===== src/rtl/mem_arb_pkg.sv =====
// Shared types and default sizing for the memory-port arbiter.
// Used by mem_arbiter and rr_picker.
package mem_arb_pkg;

    typedef enum logic [1:0] {
        IDLE,
        BUSY,
        DONE
    } state_t;

    typedef enum logic {
        RD,
        WR
    } req_kind_t;

    localparam int unsigned MEM_ARB_N_REQ_DEF   = 2;
    localparam int unsigned MEM_ARB_ADDR_W_DEF  = 32;
    localparam int unsigned MEM_ARB_DATA_W_DEF  = 64;
    localparam int unsigned MEM_ARB_TIMEOUT_DEF = 1024;

    function automatic int unsigned idx_width(input int unsigned n);
        return (n > 1) ? $clog2(n) : 1;
    endfunction

endpackage


===== src/rtl/mem_arbiter_rr_picker.sv =====
// Combinational round-robin picker: finds the first active requester
// at or after ptr_i, wrapping at N_REQ.
module rr_picker
    import mem_arb_pkg::*;
#(
    parameter int unsigned N_REQ = MEM_ARB_N_REQ_DEF,
    parameter int unsigned IDX_W = idx_width(N_REQ)
) (
    input  logic [N_REQ-1:0] active_i,
    input  logic [IDX_W-1:0] ptr_i,
    output logic [N_REQ-1:0] gnt_o,
    output logic [IDX_W-1:0] idx_o,
    output logic             any_o
);

    always_comb begin
        logic [IDX_W-1:0] cand;
        gnt_o = '0;
        idx_o = '0;
        any_o = 1'b0;
        cand  = '0;
        for (int unsigned off = 0; off < N_REQ; off++) begin
            cand = IDX_W'((32'(ptr_i) + off) % N_REQ);
            if (!any_o && active_i[cand]) begin
                any_o       = 1'b1;
                gnt_o[cand] = 1'b1;
                idx_o       = cand;
            end
        end
    end

endmodule


===== src/rtl/mem_arbiter.sv =====
// Round-robin arbiter sharing one main-memory port among N_REQ cache requesters.
// Optional watchdog abort enabled by defining MEM_ARB_TIMEOUT_EN.
module mem_arbiter
    import mem_arb_pkg::*;
#(
    parameter int unsigned N_REQ          = MEM_ARB_N_REQ_DEF,
    parameter int unsigned ADDR_W         = MEM_ARB_ADDR_W_DEF,
    parameter int unsigned DATA_W         = MEM_ARB_DATA_W_DEF,
    parameter int unsigned TIMEOUT_CYCLES = MEM_ARB_TIMEOUT_DEF
) (
    input  logic                     clk,
    input  logic                     rst,
    input  logic [N_REQ-1:0]         req_rd_en,
    input  logic [N_REQ-1:0]         req_wd_en,
    input  logic [N_REQ*ADDR_W-1:0]  req_addr,
    input  logic [N_REQ*DATA_W-1:0]  req_wd_data,
    output logic [DATA_W-1:0]        req_rd_data,
    output logic [N_REQ-1:0]         req_data_valid,
    output logic [N_REQ-1:0]         req_wd_valid,
    output logic [N_REQ-1:0]         req_err,
    output logic [N_REQ-1:0]         grant,
    output logic                     mem_rd_en,
    output logic                     mem_wd_en,
    output logic [ADDR_W-1:0]        mem_addr,
    output logic [DATA_W-1:0]        mem_wd_data,
    input  logic [DATA_W-1:0]        mem_data,
    input  logic                     mem_data_valid,
    input  logic                     mem_wd_valid
);

    localparam int unsigned IDX_W = idx_width(N_REQ);

    state_t            state_q, state_d;
    req_kind_t         kind_q, kind_d;
    logic [N_REQ-1:0]  grant_q, grant_d;
    logic [IDX_W-1:0]  idx_q, idx_d;
    logic [IDX_W-1:0]  rr_ptr_q, rr_ptr_d;
    logic [ADDR_W-1:0] addr_q, addr_d;
    logic [DATA_W-1:0] wdata_q, wdata_d;
    logic [DATA_W-1:0] rdata_q, rdata_d;
    logic              err_q, err_d;
    logic              timeout;

    logic [N_REQ-1:0]  pick_gnt;
    logic [IDX_W-1:0]  pick_idx;
    logic              pick_any;
    logic              rd_done;
    logic              wr_done;

    rr_picker #(
        .N_REQ (N_REQ),
        .IDX_W (IDX_W)
    ) u_picker (
        .active_i (req_rd_en | req_wd_en),
        .ptr_i    (rr_ptr_q),
        .gnt_o    (pick_gnt),
        .idx_o    (pick_idx),
        .any_o    (pick_any)
    );

`ifdef MEM_ARB_TIMEOUT_EN
    localparam int unsigned TO_W = $clog2(TIMEOUT_CYCLES + 1);

    logic [TO_W-1:0] to_cnt_q, to_cnt_d;

    // Held at zero outside BUSY, so it is already clear on entry.
    always_comb begin
        to_cnt_d = '0;
        if (state_q == BUSY) begin
            to_cnt_d = to_cnt_q + 1'b1;
        end
    end

    always_ff @(posedge clk or posedge rst) begin
        if (rst) begin
            to_cnt_q <= '0;
        end else begin
            to_cnt_q <= to_cnt_d;
        end
    end

    assign timeout = (state_q == BUSY) && (to_cnt_q == TO_W'(TIMEOUT_CYCLES - 1));
    assign req_err = (state_q == DONE && err_q) ? grant_q : '0;
`else
    logic unused_timeout_cfg;
    assign unused_timeout_cfg = (TIMEOUT_CYCLES != 0);
    assign timeout            = 1'b0;
    assign req_err            = '0;
`endif

    assign rd_done = (kind_q == RD) && mem_data_valid;
    assign wr_done = (kind_q == WR) && mem_wd_valid;

    always_comb begin
        state_d  = state_q;
        kind_d   = kind_q;
        grant_d  = grant_q;
        idx_d    = idx_q;
        rr_ptr_d = rr_ptr_q;
        addr_d   = addr_q;
        wdata_d  = wdata_q;
        rdata_d  = rdata_q;
        err_d    = err_q;
        case (state_q)
            IDLE: begin
                if (pick_any) begin
                    state_d = BUSY;
                    grant_d = pick_gnt;
                    idx_d   = pick_idx;
                    // Both enables high is illegal; the read wins.
                    kind_d  = req_rd_en[pick_idx] ? RD : WR;
                    addr_d  = req_addr[32'(pick_idx) * ADDR_W +: ADDR_W];
                    wdata_d = req_wd_data[32'(pick_idx) * DATA_W +: DATA_W];
                    err_d   = 1'b0;
                end
            end
            BUSY: begin
                if (rd_done) begin
                    rdata_d = mem_data;
                    state_d = DONE;
                end else if (wr_done) begin
                    state_d = DONE;
                end else if (timeout) begin
                    err_d   = 1'b1;
                    state_d = DONE;
                end
            end
            DONE: begin
                state_d  = IDLE;
                grant_d  = '0;
                rr_ptr_d = (idx_q == IDX_W'(N_REQ - 1)) ? '0 : idx_q + 1'b1;
            end
            default: begin
                state_d = IDLE;
                grant_d = '0;
            end
        endcase
    end

    always_ff @(posedge clk or posedge rst) begin
        if (rst) begin
            state_q  <= IDLE;
            kind_q   <= RD;
            grant_q  <= '0;
            idx_q    <= '0;
            rr_ptr_q <= '0;
            addr_q   <= '0;
            wdata_q  <= '0;
            rdata_q  <= '0;
            err_q    <= 1'b0;
        end else begin
            state_q  <= state_d;
            kind_q   <= kind_d;
            grant_q  <= grant_d;
            idx_q    <= idx_d;
            rr_ptr_q <= rr_ptr_d;
            addr_q   <= addr_d;
            wdata_q  <= wdata_d;
            rdata_q  <= rdata_d;
            err_q    <= err_d;
        end
    end

    assign grant          = grant_q;
    assign mem_rd_en      = (state_q == BUSY) && (kind_q == RD);
    assign mem_wd_en      = (state_q == BUSY) && (kind_q == WR);
    assign mem_addr       = addr_q;
    assign mem_wd_data    = wdata_q;
    assign req_rd_data    = rdata_q;
    assign req_data_valid = (state_q == DONE && kind_q == RD && !err_q) ? grant_q : '0;
    assign req_wd_valid   = (state_q == DONE && kind_q == WR && !err_q) ? grant_q : '0;

endmodule

===== config.mk =====
export PLATFORM = asap7
export DESIGN_NAME = mem_arbiter
export DESIGN_NICKNAME = d
export VERILOG_FILES = /design/src/rtl/mem_arb_pkg.sv /design/src/rtl/mem_arbiter_rr_picker.sv /design/src/rtl/mem_arbiter.sv
export SDC_FILE = /design/constraint.sdc
export NUM_CORES = 1
export LEC_CHECK = 0
export ABC_AREA = 1
export BUFFER_PORTS_ARGS = -buffer_cell BUFx2_ASAP7_75t_R
export CORE_ASPECT_RATIO = 0.8
export CORE_MARGIN = 1.2
export CORE_UTILIZATION = 29
export CORNER = TC
export DETAILED_ROUTE_END_ITERATION = 10
export PLACE_DENSITY = 0.5
export SETUP_SLACK_MARGIN = 20.0
export SKIP_CTS_REPAIR_TIMING = 1
export SYNTH_ARGS = -nofsm -noshare
export SYNTH_HDL_FRONTEND = slang
export SYNTH_SLANG_ARGS = --single-unit

===== constraint.sdc =====
# times in ps, capacitances in fF
create_clock -name clk -period 560 [get_ports clk]
set_input_delay 28 -clock clk [delete_from_list [all_inputs] [get_ports clk]]
set_output_delay 28 -clock clk [all_outputs]
set_load 2 [all_outputs]

==> flow_summary.yaml, run 1 <==
status:
  status: "finished, violations left"
  violations: "hold timing"
sta:
  setup_tns_ps: 0
  skew_ps: 6.33
  slew_violations: 0
  min_period_over_period_pct: 69.4
  min_period_ps: 389
  report.final.hold_viol_count: 162
  setup_viol: 0
  tightest_slew_ps: 225
  max_slew_margin_pct: 29.5
  grt_setup_unrepaired: "no"
  whs_ps: -31.2
  fmax_mhz: 2570
  timing.final.ws_setup_ps: 171
route:
  ant_nets: 0
  wl_per_cell_um: 2.19
  route.m3.wl_um: 2110
  dr.pass1.iters: 4
  route.vias.total: 13600
  totalWireLength_um: 4770
  wl_m4_um: 592
  drt-m2-wl_um: 1780
  vias_per_cell: 6.25
  drc: 0
  drtIter0Drc: 175
yosys:
  syn_inst: 1102
  synth_top_area_cell: "DFFASRHQNx1"
  netlist_area_sq_um: 146
  netlist.area_leader.share_pct: 43.5
  synth-warning-count: 1
  synth_seq_cells: 167
  ys_seq_area_share_pct: 43.5
  ys_top_cells_by_area: "DFFASRHQNx1 (43%), OAI21x1 (16%), AOI21x1 (13%), INVx1 (7.0%), NAND2x1 (5.9%)"
  ys_types: 22
  postSynthAreaPerCell_sq_um: 0.132
power_and_ir_drop:
  p_leak_nw: 150
  power_density_nw_per_um2: 12500
  vdd_drop_max_mv: 4.74
setup_path:
  r2r_cells: 7
  worstReg2RegStart: "state_q[1]"
  reg2reg_slack_ps: 171
  regToRegEndpoint: "mem_wd_data[42]"
  worstPathRequired_ps: 620
  crit_path_end_kind: "flop"
  crit_arrival_ps: 448
  critPathKind: "flop to flop"
  critPathMaxFanout: 59
  crit_path_start_kind: "flop"
floorplanning:
  die_w_um: 27.5
  io-pin-count: 434
  start_util_pct: 29.5
  die_h_um: 22.4
  core-area_sq_um: 493
  dieArea_sq_um: 616
  rows: 73
placement:
  dp_hpwl_um: 3290
  place_ws_ps: 193
  dp.cells: 1778
  portBuffers: 431
  place_congestion: 0.572
clocking:
  clk_pin_slew_ps: 14
  cts_num_sinks: 167
  cts-root-buf: "BUFx8"
  cts_max_level: 4
  cts_buffer_depth: 2
  clock_latency_ps: 80
  cts_made_buffers: 17
  cts_tree: "built"
grt:
  overflow: 0
  grt_use_total_pct: 8.76
  grt_pass1_wl_um: 6720
  grt_pass1_vias: 11300
  grt_max_degree: 97
cells_and_area:
  layout_common_cells: "BUFx2 (795), INVx1 (233), OAI21x1 (198), DFFASRHQNx1 (167), TIEHIx1 (167)"
  final_common_cell: "BUFx2"
  final_cell_count_no_fill: 2176
  antenna_cells: 0
  drive_above_1_share_pct: 42.2
  nets: 2281
  areaGrowthSynthToFinish_pct: 50.5
  fill_cells: 2651
run:
  max_cap_viol_count: 0
hold_path:
  hold_path_class: "input pin to flop"
  hold_depth: 3
  hold_end: "mem_addr[28]"
  min-delay-start: "req_addr[28]"
## stage by stage
| step | total power, mW | area (sq um) | utilization, % |
|---|---|---|---|
| floorplan | 1.76 | 153 | - |
| finish | 2.73 | 219 | 44.5 |
| CTS | 2.54 | 192 | 39.0 |
| detailed placement | 2.11 | 184 | 37.4 |
| global route | 2.85 | 219 | 44.5 |
| global placement | 2.14 | 184 | 37.3 |
## final cells by class
cell class / count / area (sq um) / area share [%]
clock inverter: 7 / 0.860 / 0.393
tap: 146 / 4.26 / 1.94
tie: 169 / 7.39 / 3.37
timing repair buffer: 817 / 61.2 / 27.9
clock buffer: 25 / 6.77 / 3.09
sequential: 167 / 63.3 / 28.9
inverter: 236 / 10.5 / 4.77
multi-input combinational: 609 / 64.9 / 29.6
## cells in the mapped netlist, drive strengths merged
| library cell | instances |
|---|---|
| AND3 | 6 |
| NAND2 | 100 |
| BUF | 88 |
| INV | 236 |
| OAI21 | 198 |
| TIELO | 1 |
| AND4 | 64 |
| AO21 | 3 |
| TIEHI | 1 |
| NOR2 | 70 |
| AOI21 | 163 |
| AND2 | 3 |
| AOI211 | 1 |
| OR2 | 1 |
| DFFASRHQN | 167 |
## power by group
group	internal, mW	switching, mW	leakage [nW]
registers	0.631	0.0542	29.9
logic	0.663	0.968	109
clock network	0.258	0.159	11.3
total	1.55	1.18	150
## kinds of logic (layout without fill, tap and decap cells)
kind of cell | Yosys count | after routing | synth area share, %
buffers and inverters | 324 | 1085 | 11.9
and+or+nand+nor | 244 | 244 | 15.3
DFF | 167 | 167 | 43.5
AOI/OAI and AO/OA | 365 | 365 | 29.2
other | 2 | 169 | 0.0601
## how the worst max path moves through the flow
stage / from / end / depth (start not counted)
4_1_cts: kind_q / mem_wd_en / 4
3_5_place_dp: req_rd_en[1] / mem_wd_data[14] / 7
5_1_grt: state_q[0] / mem_rd_en / 4
2_1_floorplan: rst / grant[0] / 1
3_3_place_gp: state_q[1] / mem_wd_data[47] / 5
6_report: state_q[1] / mem_wd_data[42] / 7
## per-layer routing
layer / GRT usage (%) / part of all wire [%] / vias up
M1: - / - / 5152
M2: 19.5 / 37 / 7312
M3: 15.3 / 44 / 882
M4: 5.36 / 12 / 254
M5: 3.29 / 6.0 / 4
M6: 0 / 0 / 2
M7: 0 / 0 / -
## worst max-delay path: stages (launching register included)
cell	delay [ps]
DFFASRHQNx1	74
NAND2x1	27
AOI21x1	32
BUFx10	45
BUFx24	55
OAI21x1	28
OAI21x1	16
BUFx2	20
## sequential cells by signal (all words and copies together), names as in the netlist
name,count
mem_addr,32
grant,2
kind_q,1
idx_q,1
state_q,2
req_rd_data,64
mem_wd_data,64
rr_ptr_q,1
Power figures use the tool's default switching activity.
==> run 2, diff against run 1 <==
clock period = 380 ps   (was 560 ps; I/O delays follow)
==> flow_summary.yaml, run 2 (same netlist as run 1, synthesis figures left out) <==
status:
  status: "finished, violations left"
  violations: "hold timing"
clocking:
  cts_tree: "built"
  cts_num_sinks: 167
  cts_made_buffers: 17
  clock_latency_ps: 81
  clk_pin_slew_ps: 16
  cts-root-buf: "BUFx8"
  cts_max_level: 4
  cts_buffer_depth: 2
run:
  max_cap_viol_count: 0
sta:
  min_period_ps: 345
  min_period_over_period_pct: 90.7
  whs_ps: -41.3
  skew_ps: 5.42
  grt_setup_unrepaired: "no"
  fmax_mhz: 2900
  tightest_slew_ps: 213
  report.final.hold_viol_count: 161
  timing.final.ws_setup_ps: 35.4
  setup_viol: 0
  max_slew_margin_pct: 33.6
  setup_tns_ps: 0
  slew_violations: 0
setup_path:
  crit_arrival_ps: 406
  crit_path_end_kind: "flop"
  critPathKind: "flop to flop"
  r2r_cells: 7
  worstPathRequired_ps: 441
  crit_path_start_kind: "flop"
  critPathMaxFanout: 58
power_and_ir_drop:
  power_density_nw_per_um2: 18100
  p_leak_nw: 153
  vdd_drop_max_mv: 6.15
  p_sw_share_pct: 44.0
  power.share.clock_pct: 14.6
  p_switching_mw: 1.76
  p_int_mw: 2.25
  p_comb_share_pct: 60.3
  power_frac_seq_pct: 25.2
grt:
  use_m3_pct: 16.0
  grt_pass1_wl_um: 6890
  m2_usage_pct: 19.7
  grt_max_degree: 100
  overflow: 0
  m4_usage_pct: 5.15
  busiest_layer: "M2"
  grt_use_total_pct: 9.00
  grt_pass1_vias: 11500
floorplanning:
  core-area_sq_um: 493
  io-pin-count: 434
  start_util_pct: 29.5
  die_w_um: 27.5
  dieArea_sq_um: 616
  die_h_um: 22.4
  rows: 73
placement:
  portBuffers: 431
  place_congestion: 0.550
  dp.cells: 1789
  dp_hpwl_um: 3410
  place_ws_ps: 78.0
cells_and_area:
  areaGrowthSynthToFinish_pct: 52.5
  nets: 2300
  fill_cells: 2688
  antenna_cells: 0
  drive_above_1_share_pct: 42.8
  multi_input_area_sq_um: 64.9
  final_cell_count_no_fill: 2195
  seq_area_sq_um: 63.3
  final_core_util_pct: 45.0
  final_common_cell: "BUFx2"
  layout_common_cells: "BUFx2 (796), INVx1 (232), OAI21x1 (198), DFFASRHQNx1 (167), TIEHIx1 (167)"
route:
  vias_per_cell: 6.31
  wl_per_cell_um: 2.20
  drc: 0
  drtIter0Drc: 125
  totalWireLength_um: 4830
  route.vias.total: 13800
  ant_nets: 0
  dr.pass1.iters: 3
hold_path:
  hold_depth: 3
  hold_path_class: "input pin to flop"
run 2: cell types whose count changed in the layout (fill, tap and decap cells not counted), sizes merged:
cell     delta
BUF        +12
CKINVDC     +4
INV         +3
run 2: worst max-delay path, stage by stage, from the launching register on:
cell	delay (ps)
DFFASRHQNx1	71
OAI21x1	23
BUFx10	45
BUFx24	42
AOI21x1	22
BUFx2	28
OAI21x1	12
BUFx2	19
run 2: power by group through the flow:
stage          clock network, mW  registers (mW)  logic (mW)
2_1_floorplan                  0            1.02        1.58
3_3_place_gp                   0            1.02        2.12
3_5_place_dp                   0            1.02        2.12
4_1_cts                    0.593            1.01        2.13
5_1_grt                    0.611            1.02        2.55
6_report                   0.584            1.01        2.42
run 2: per-layer routing:
layer / wire length (um) / part of all wire (%)
M2: 1790 / 37
M3: 2170 / 45
M4: 553 / 11
M5: 325 / 6.7
M6: 0 / 0
M7: 0 / 0
run 2: layout make-up:
cell class	instances	area share [%]
Tie cell	169	3.33
Clock buffer	18	2.47
Multi-Input combinational cell	609	29.2
Clock inverter	14	1.09
Timing Repair Buffer	836	28.7
Tap cell	146	1.92
Sequential cell	167	28.5
Inverter	236	4.72
run 2: path summary, 6_finish.rpt:
| kind | end | slack [ps] | startpoint |
|---|---|---|---|
| max reg2reg | mem_addr[21] | 35 | rr_ptr_q |
| max | mem_addr[21] | 35 | rr_ptr_q |
| max in group asynchronous | mem_addr[10] | 222 | rst |
| min in group asynchronous | mem_wd_data[40] | 22 | rst |
| min | mem_wd_data[28] | -41 | req_wd_data[92] |
| min reg2reg | idx_q | 57 | idx_q |
run 2: metrics by stage:
stage / area, sq um / total power [mW]
5_1_grt: 222 / 4.19
3_5_place_dp: 186 / 3.15
2_1_floorplan: 153 / 2.60
6_report: 222 / 4.01
4_1_cts: 194 / 3.73
3_3_place_gp: 186 / 3.14
==> run 3, diff against run 2 <==
PLACE_DENSITY = 0.49   (was 0.5)
SYNTH_HIERARCHICAL = 1   (was not set)
SYNTH_MINIMUM_KEEP_SIZE = 0   (was not set)
==> flow_summary.yaml, run 3 <==
status:
  status: "finished, violations left"
  violations: "hold timing"
run:
  max_cap_viol_count: 0
yosys:
  async_reset_ff_share_pct: 100
  synth-warning-count: 33
  postSynthAreaPerCell_sq_um: 0.138
  ys_seq_area_share_pct: 37.1
  netlist_area_sq_um: 171
  synthFlopType: "DFFASRHQNx1"
  synth_seq_cells: 167
  synthTopCellsByCount: "INVx1 (268), OAI21x1 (266), NAND2x1 (211), DFFASRHQNx1 (167), OR2x2 (99)"
  synth.most_common_cell: "INVx1"
  syn_inst: 1233
  ys_types: 23
  netlist.area_leader.share_pct: 37.1
  synth_top_area_cell: "DFFASRHQNx1"
  ys_top_cells_by_area: "DFFASRHQNx1 (37%), OAI21x1 (18%), NAND2x1 (11%), NAND3x2 (8.4%), INVx1 (6.9%)"
floorplanning:
  io-pin-count: 434
  core-area_sq_um: 577
  start_util_pct: 29.6
  dieArea_sq_um: 711
  die_h_um: 24.1
  die_w_um: 29.5
  rows: 79
cells_and_area:
  fill_cells: 3138
  drive_above_1_share_pct: 50.0
  antenna_cells: 0
  areaGrowthSynthToFinish_pct: 43.5
  nets: 2464
  layout_common_cells: "BUFx2 (837), INVx1 (267), OAI21x1 (266), NAND2x1 (211)"
  multi_input_area_sq_um: 84.0
  final_common_cell: "BUFx2"
  final_cell_count_no_fill: 2411
  seq_area_sq_um: 63.3
route:
  ant_nets: 0
  drtIter0Drc: 201
  route.vias.total: 13800
  vias_per_cell: 5.70
  wl_per_cell_um: 1.97
  drc: 0
  totalWireLength_um: 4750
  dr.pass1.iters: 4
power_and_ir_drop:
  vdd_drop_max_mv: 8.24
  p_leak_nw: 173
  power_density_nw_per_um2: 16600
grt:
  grt_use_total_pct: 7.77
  grt_pass1_vias: 11600
  overflow: 0
  grt_pass1_wl_um: 6780
  grt_max_degree: 69
sta:
  setup_tns_ps: 0
  whs_ps: -25.7
  min_period_ps: 341
  fmax_mhz: 2930
  tightest_slew_ps: 204
  setup_viol: 0
  slew_violations: 0
  max_slew_margin_pct: 36.3
  skew_ps: 5.68
  min_period_over_period_pct: 89.7
  report.final.hold_viol_count: 47
  grt_setup_unrepaired: "no"
placement:
  dp.cells: 1975
  dp_hpwl_um: 3490
  place_congestion: 0.538
  portBuffers: 431
clocking:
  cts_num_sinks: 167
  cts-root-buf: "BUFx8"
  cts_buffer_depth: 2
  cts_max_level: 4
  cts_tree: "built"
  cts_made_buffers: 17
  clk_pin_slew_ps: 14
  clock_latency_ps: 81
hold_path:
  hold_path_class: "input pin to flop"
setup_path:
  worstPathRequired_ps: 361
  crit_arrival_ps: 322
  crit_path_start_kind: "flop"
  crit_path_end_kind: "primary output"
  critPathKind: "flop to primary output"
  critPathMaxFanout: 67
## run 3: cell types whose count changed after synthesis, sizes merged, moves of 3 or more
cell and change:
NAND2 +163, AOI21 -161, OR2 +98, OAI21 +68, NAND3 +66, NOR2 -66
AND4 -64, INV +37, AO21 -3, BUF -3
## run 3: logic make-up after synthesis
| family | after synthesis | share of synthesized area (%) |
|---|---|---|
| and+or+nand+nor | 438 | 30.9 |
| AOI/OAI and AO/OA | 268 | 18.3 |
| DFF | 167 | 37.1 |
| other | 2 | 0.0513 |
| buffers and inverters | 358 | 13.6 |
## run 3: routing by layer
| layer | vias up | track usage, % | wire length (um) |
|---|---|---|---|
| M7 | - | 0 | 0 |
| M6 | 0 | 0 | 0 |
| M5 | 4 | 4.01 | 363 |
| M4 | 309 | 4.42 | 502 |
| M3 | 726 | 13.9 | 2150 |
| M2 | 7304 | 16.3 | 1730 |
| M1 | 5411 | - | - |
## run 3: layout make-up
cell class	count	area share, %
tie cells	169	3.02
well taps	198	2.36
multi-input cells	706	34.3
inverters	273	4.94
repair buffers	866	26.5
flip-flops and latches	167	25.9
clock inverters	11	0.613
clock buffers	21	2.39
## run 3: metrics by stage
stage / power (mW) / area (sq um) / util, % / worst slack (ps) / hold slack (ps)
2_1_floorplan: 2.92 / 178 / - / 130 / 28.6
3_3_place_gp: 3.26 / 208 / 36.0 / 95.6 / 48.2
3_5_place_dp: 3.28 / 208 / 36.0 / 97.3 / 47.6
4_1_cts: 3.87 / 215 / 37.3 / 36.0 / -46.2
5_1_grt: 4.26 / 245 / 42.4 / 22.2 / -29.4
6_report: 4.07 / 245 / 42.4 / 39.1 / -25.7
## run 3: critical path: stages, from the launching register on
cell and delay [ps]:
DFFASRHQNx1 89, INVx2 23, NAND2x2 15, BUFx10 50, NOR2x1 21, BUFx2 27
## run 3: report_power, final
part	internal (mW)	switching (mW)
clock	0.341	0.248
sequential	0.896	0.0815
combinational	0.972	1.53
## run 3: path summary, 6_finish.rpt
| kind | startpoint | end | slack, ps | depth (start not counted) |
|---|---|---|---|---|
| min | req_wd_data[86] | mem_wd_data[22] | -26 | 5 |
| min in group asynchronous | rst | grant[1] | 3 | 4 |
| min reg2reg | rr_ptr_q | rr_ptr_q | 56 | 1 |
| max in group asynchronous | rst | mem_wd_data[38] | 242 | 5 |
| max reg2reg | rr_ptr_q | mem_wd_data[54] | 42 | 10 |
| max | state_q[0] | mem_wd_en | 39 | 5 |
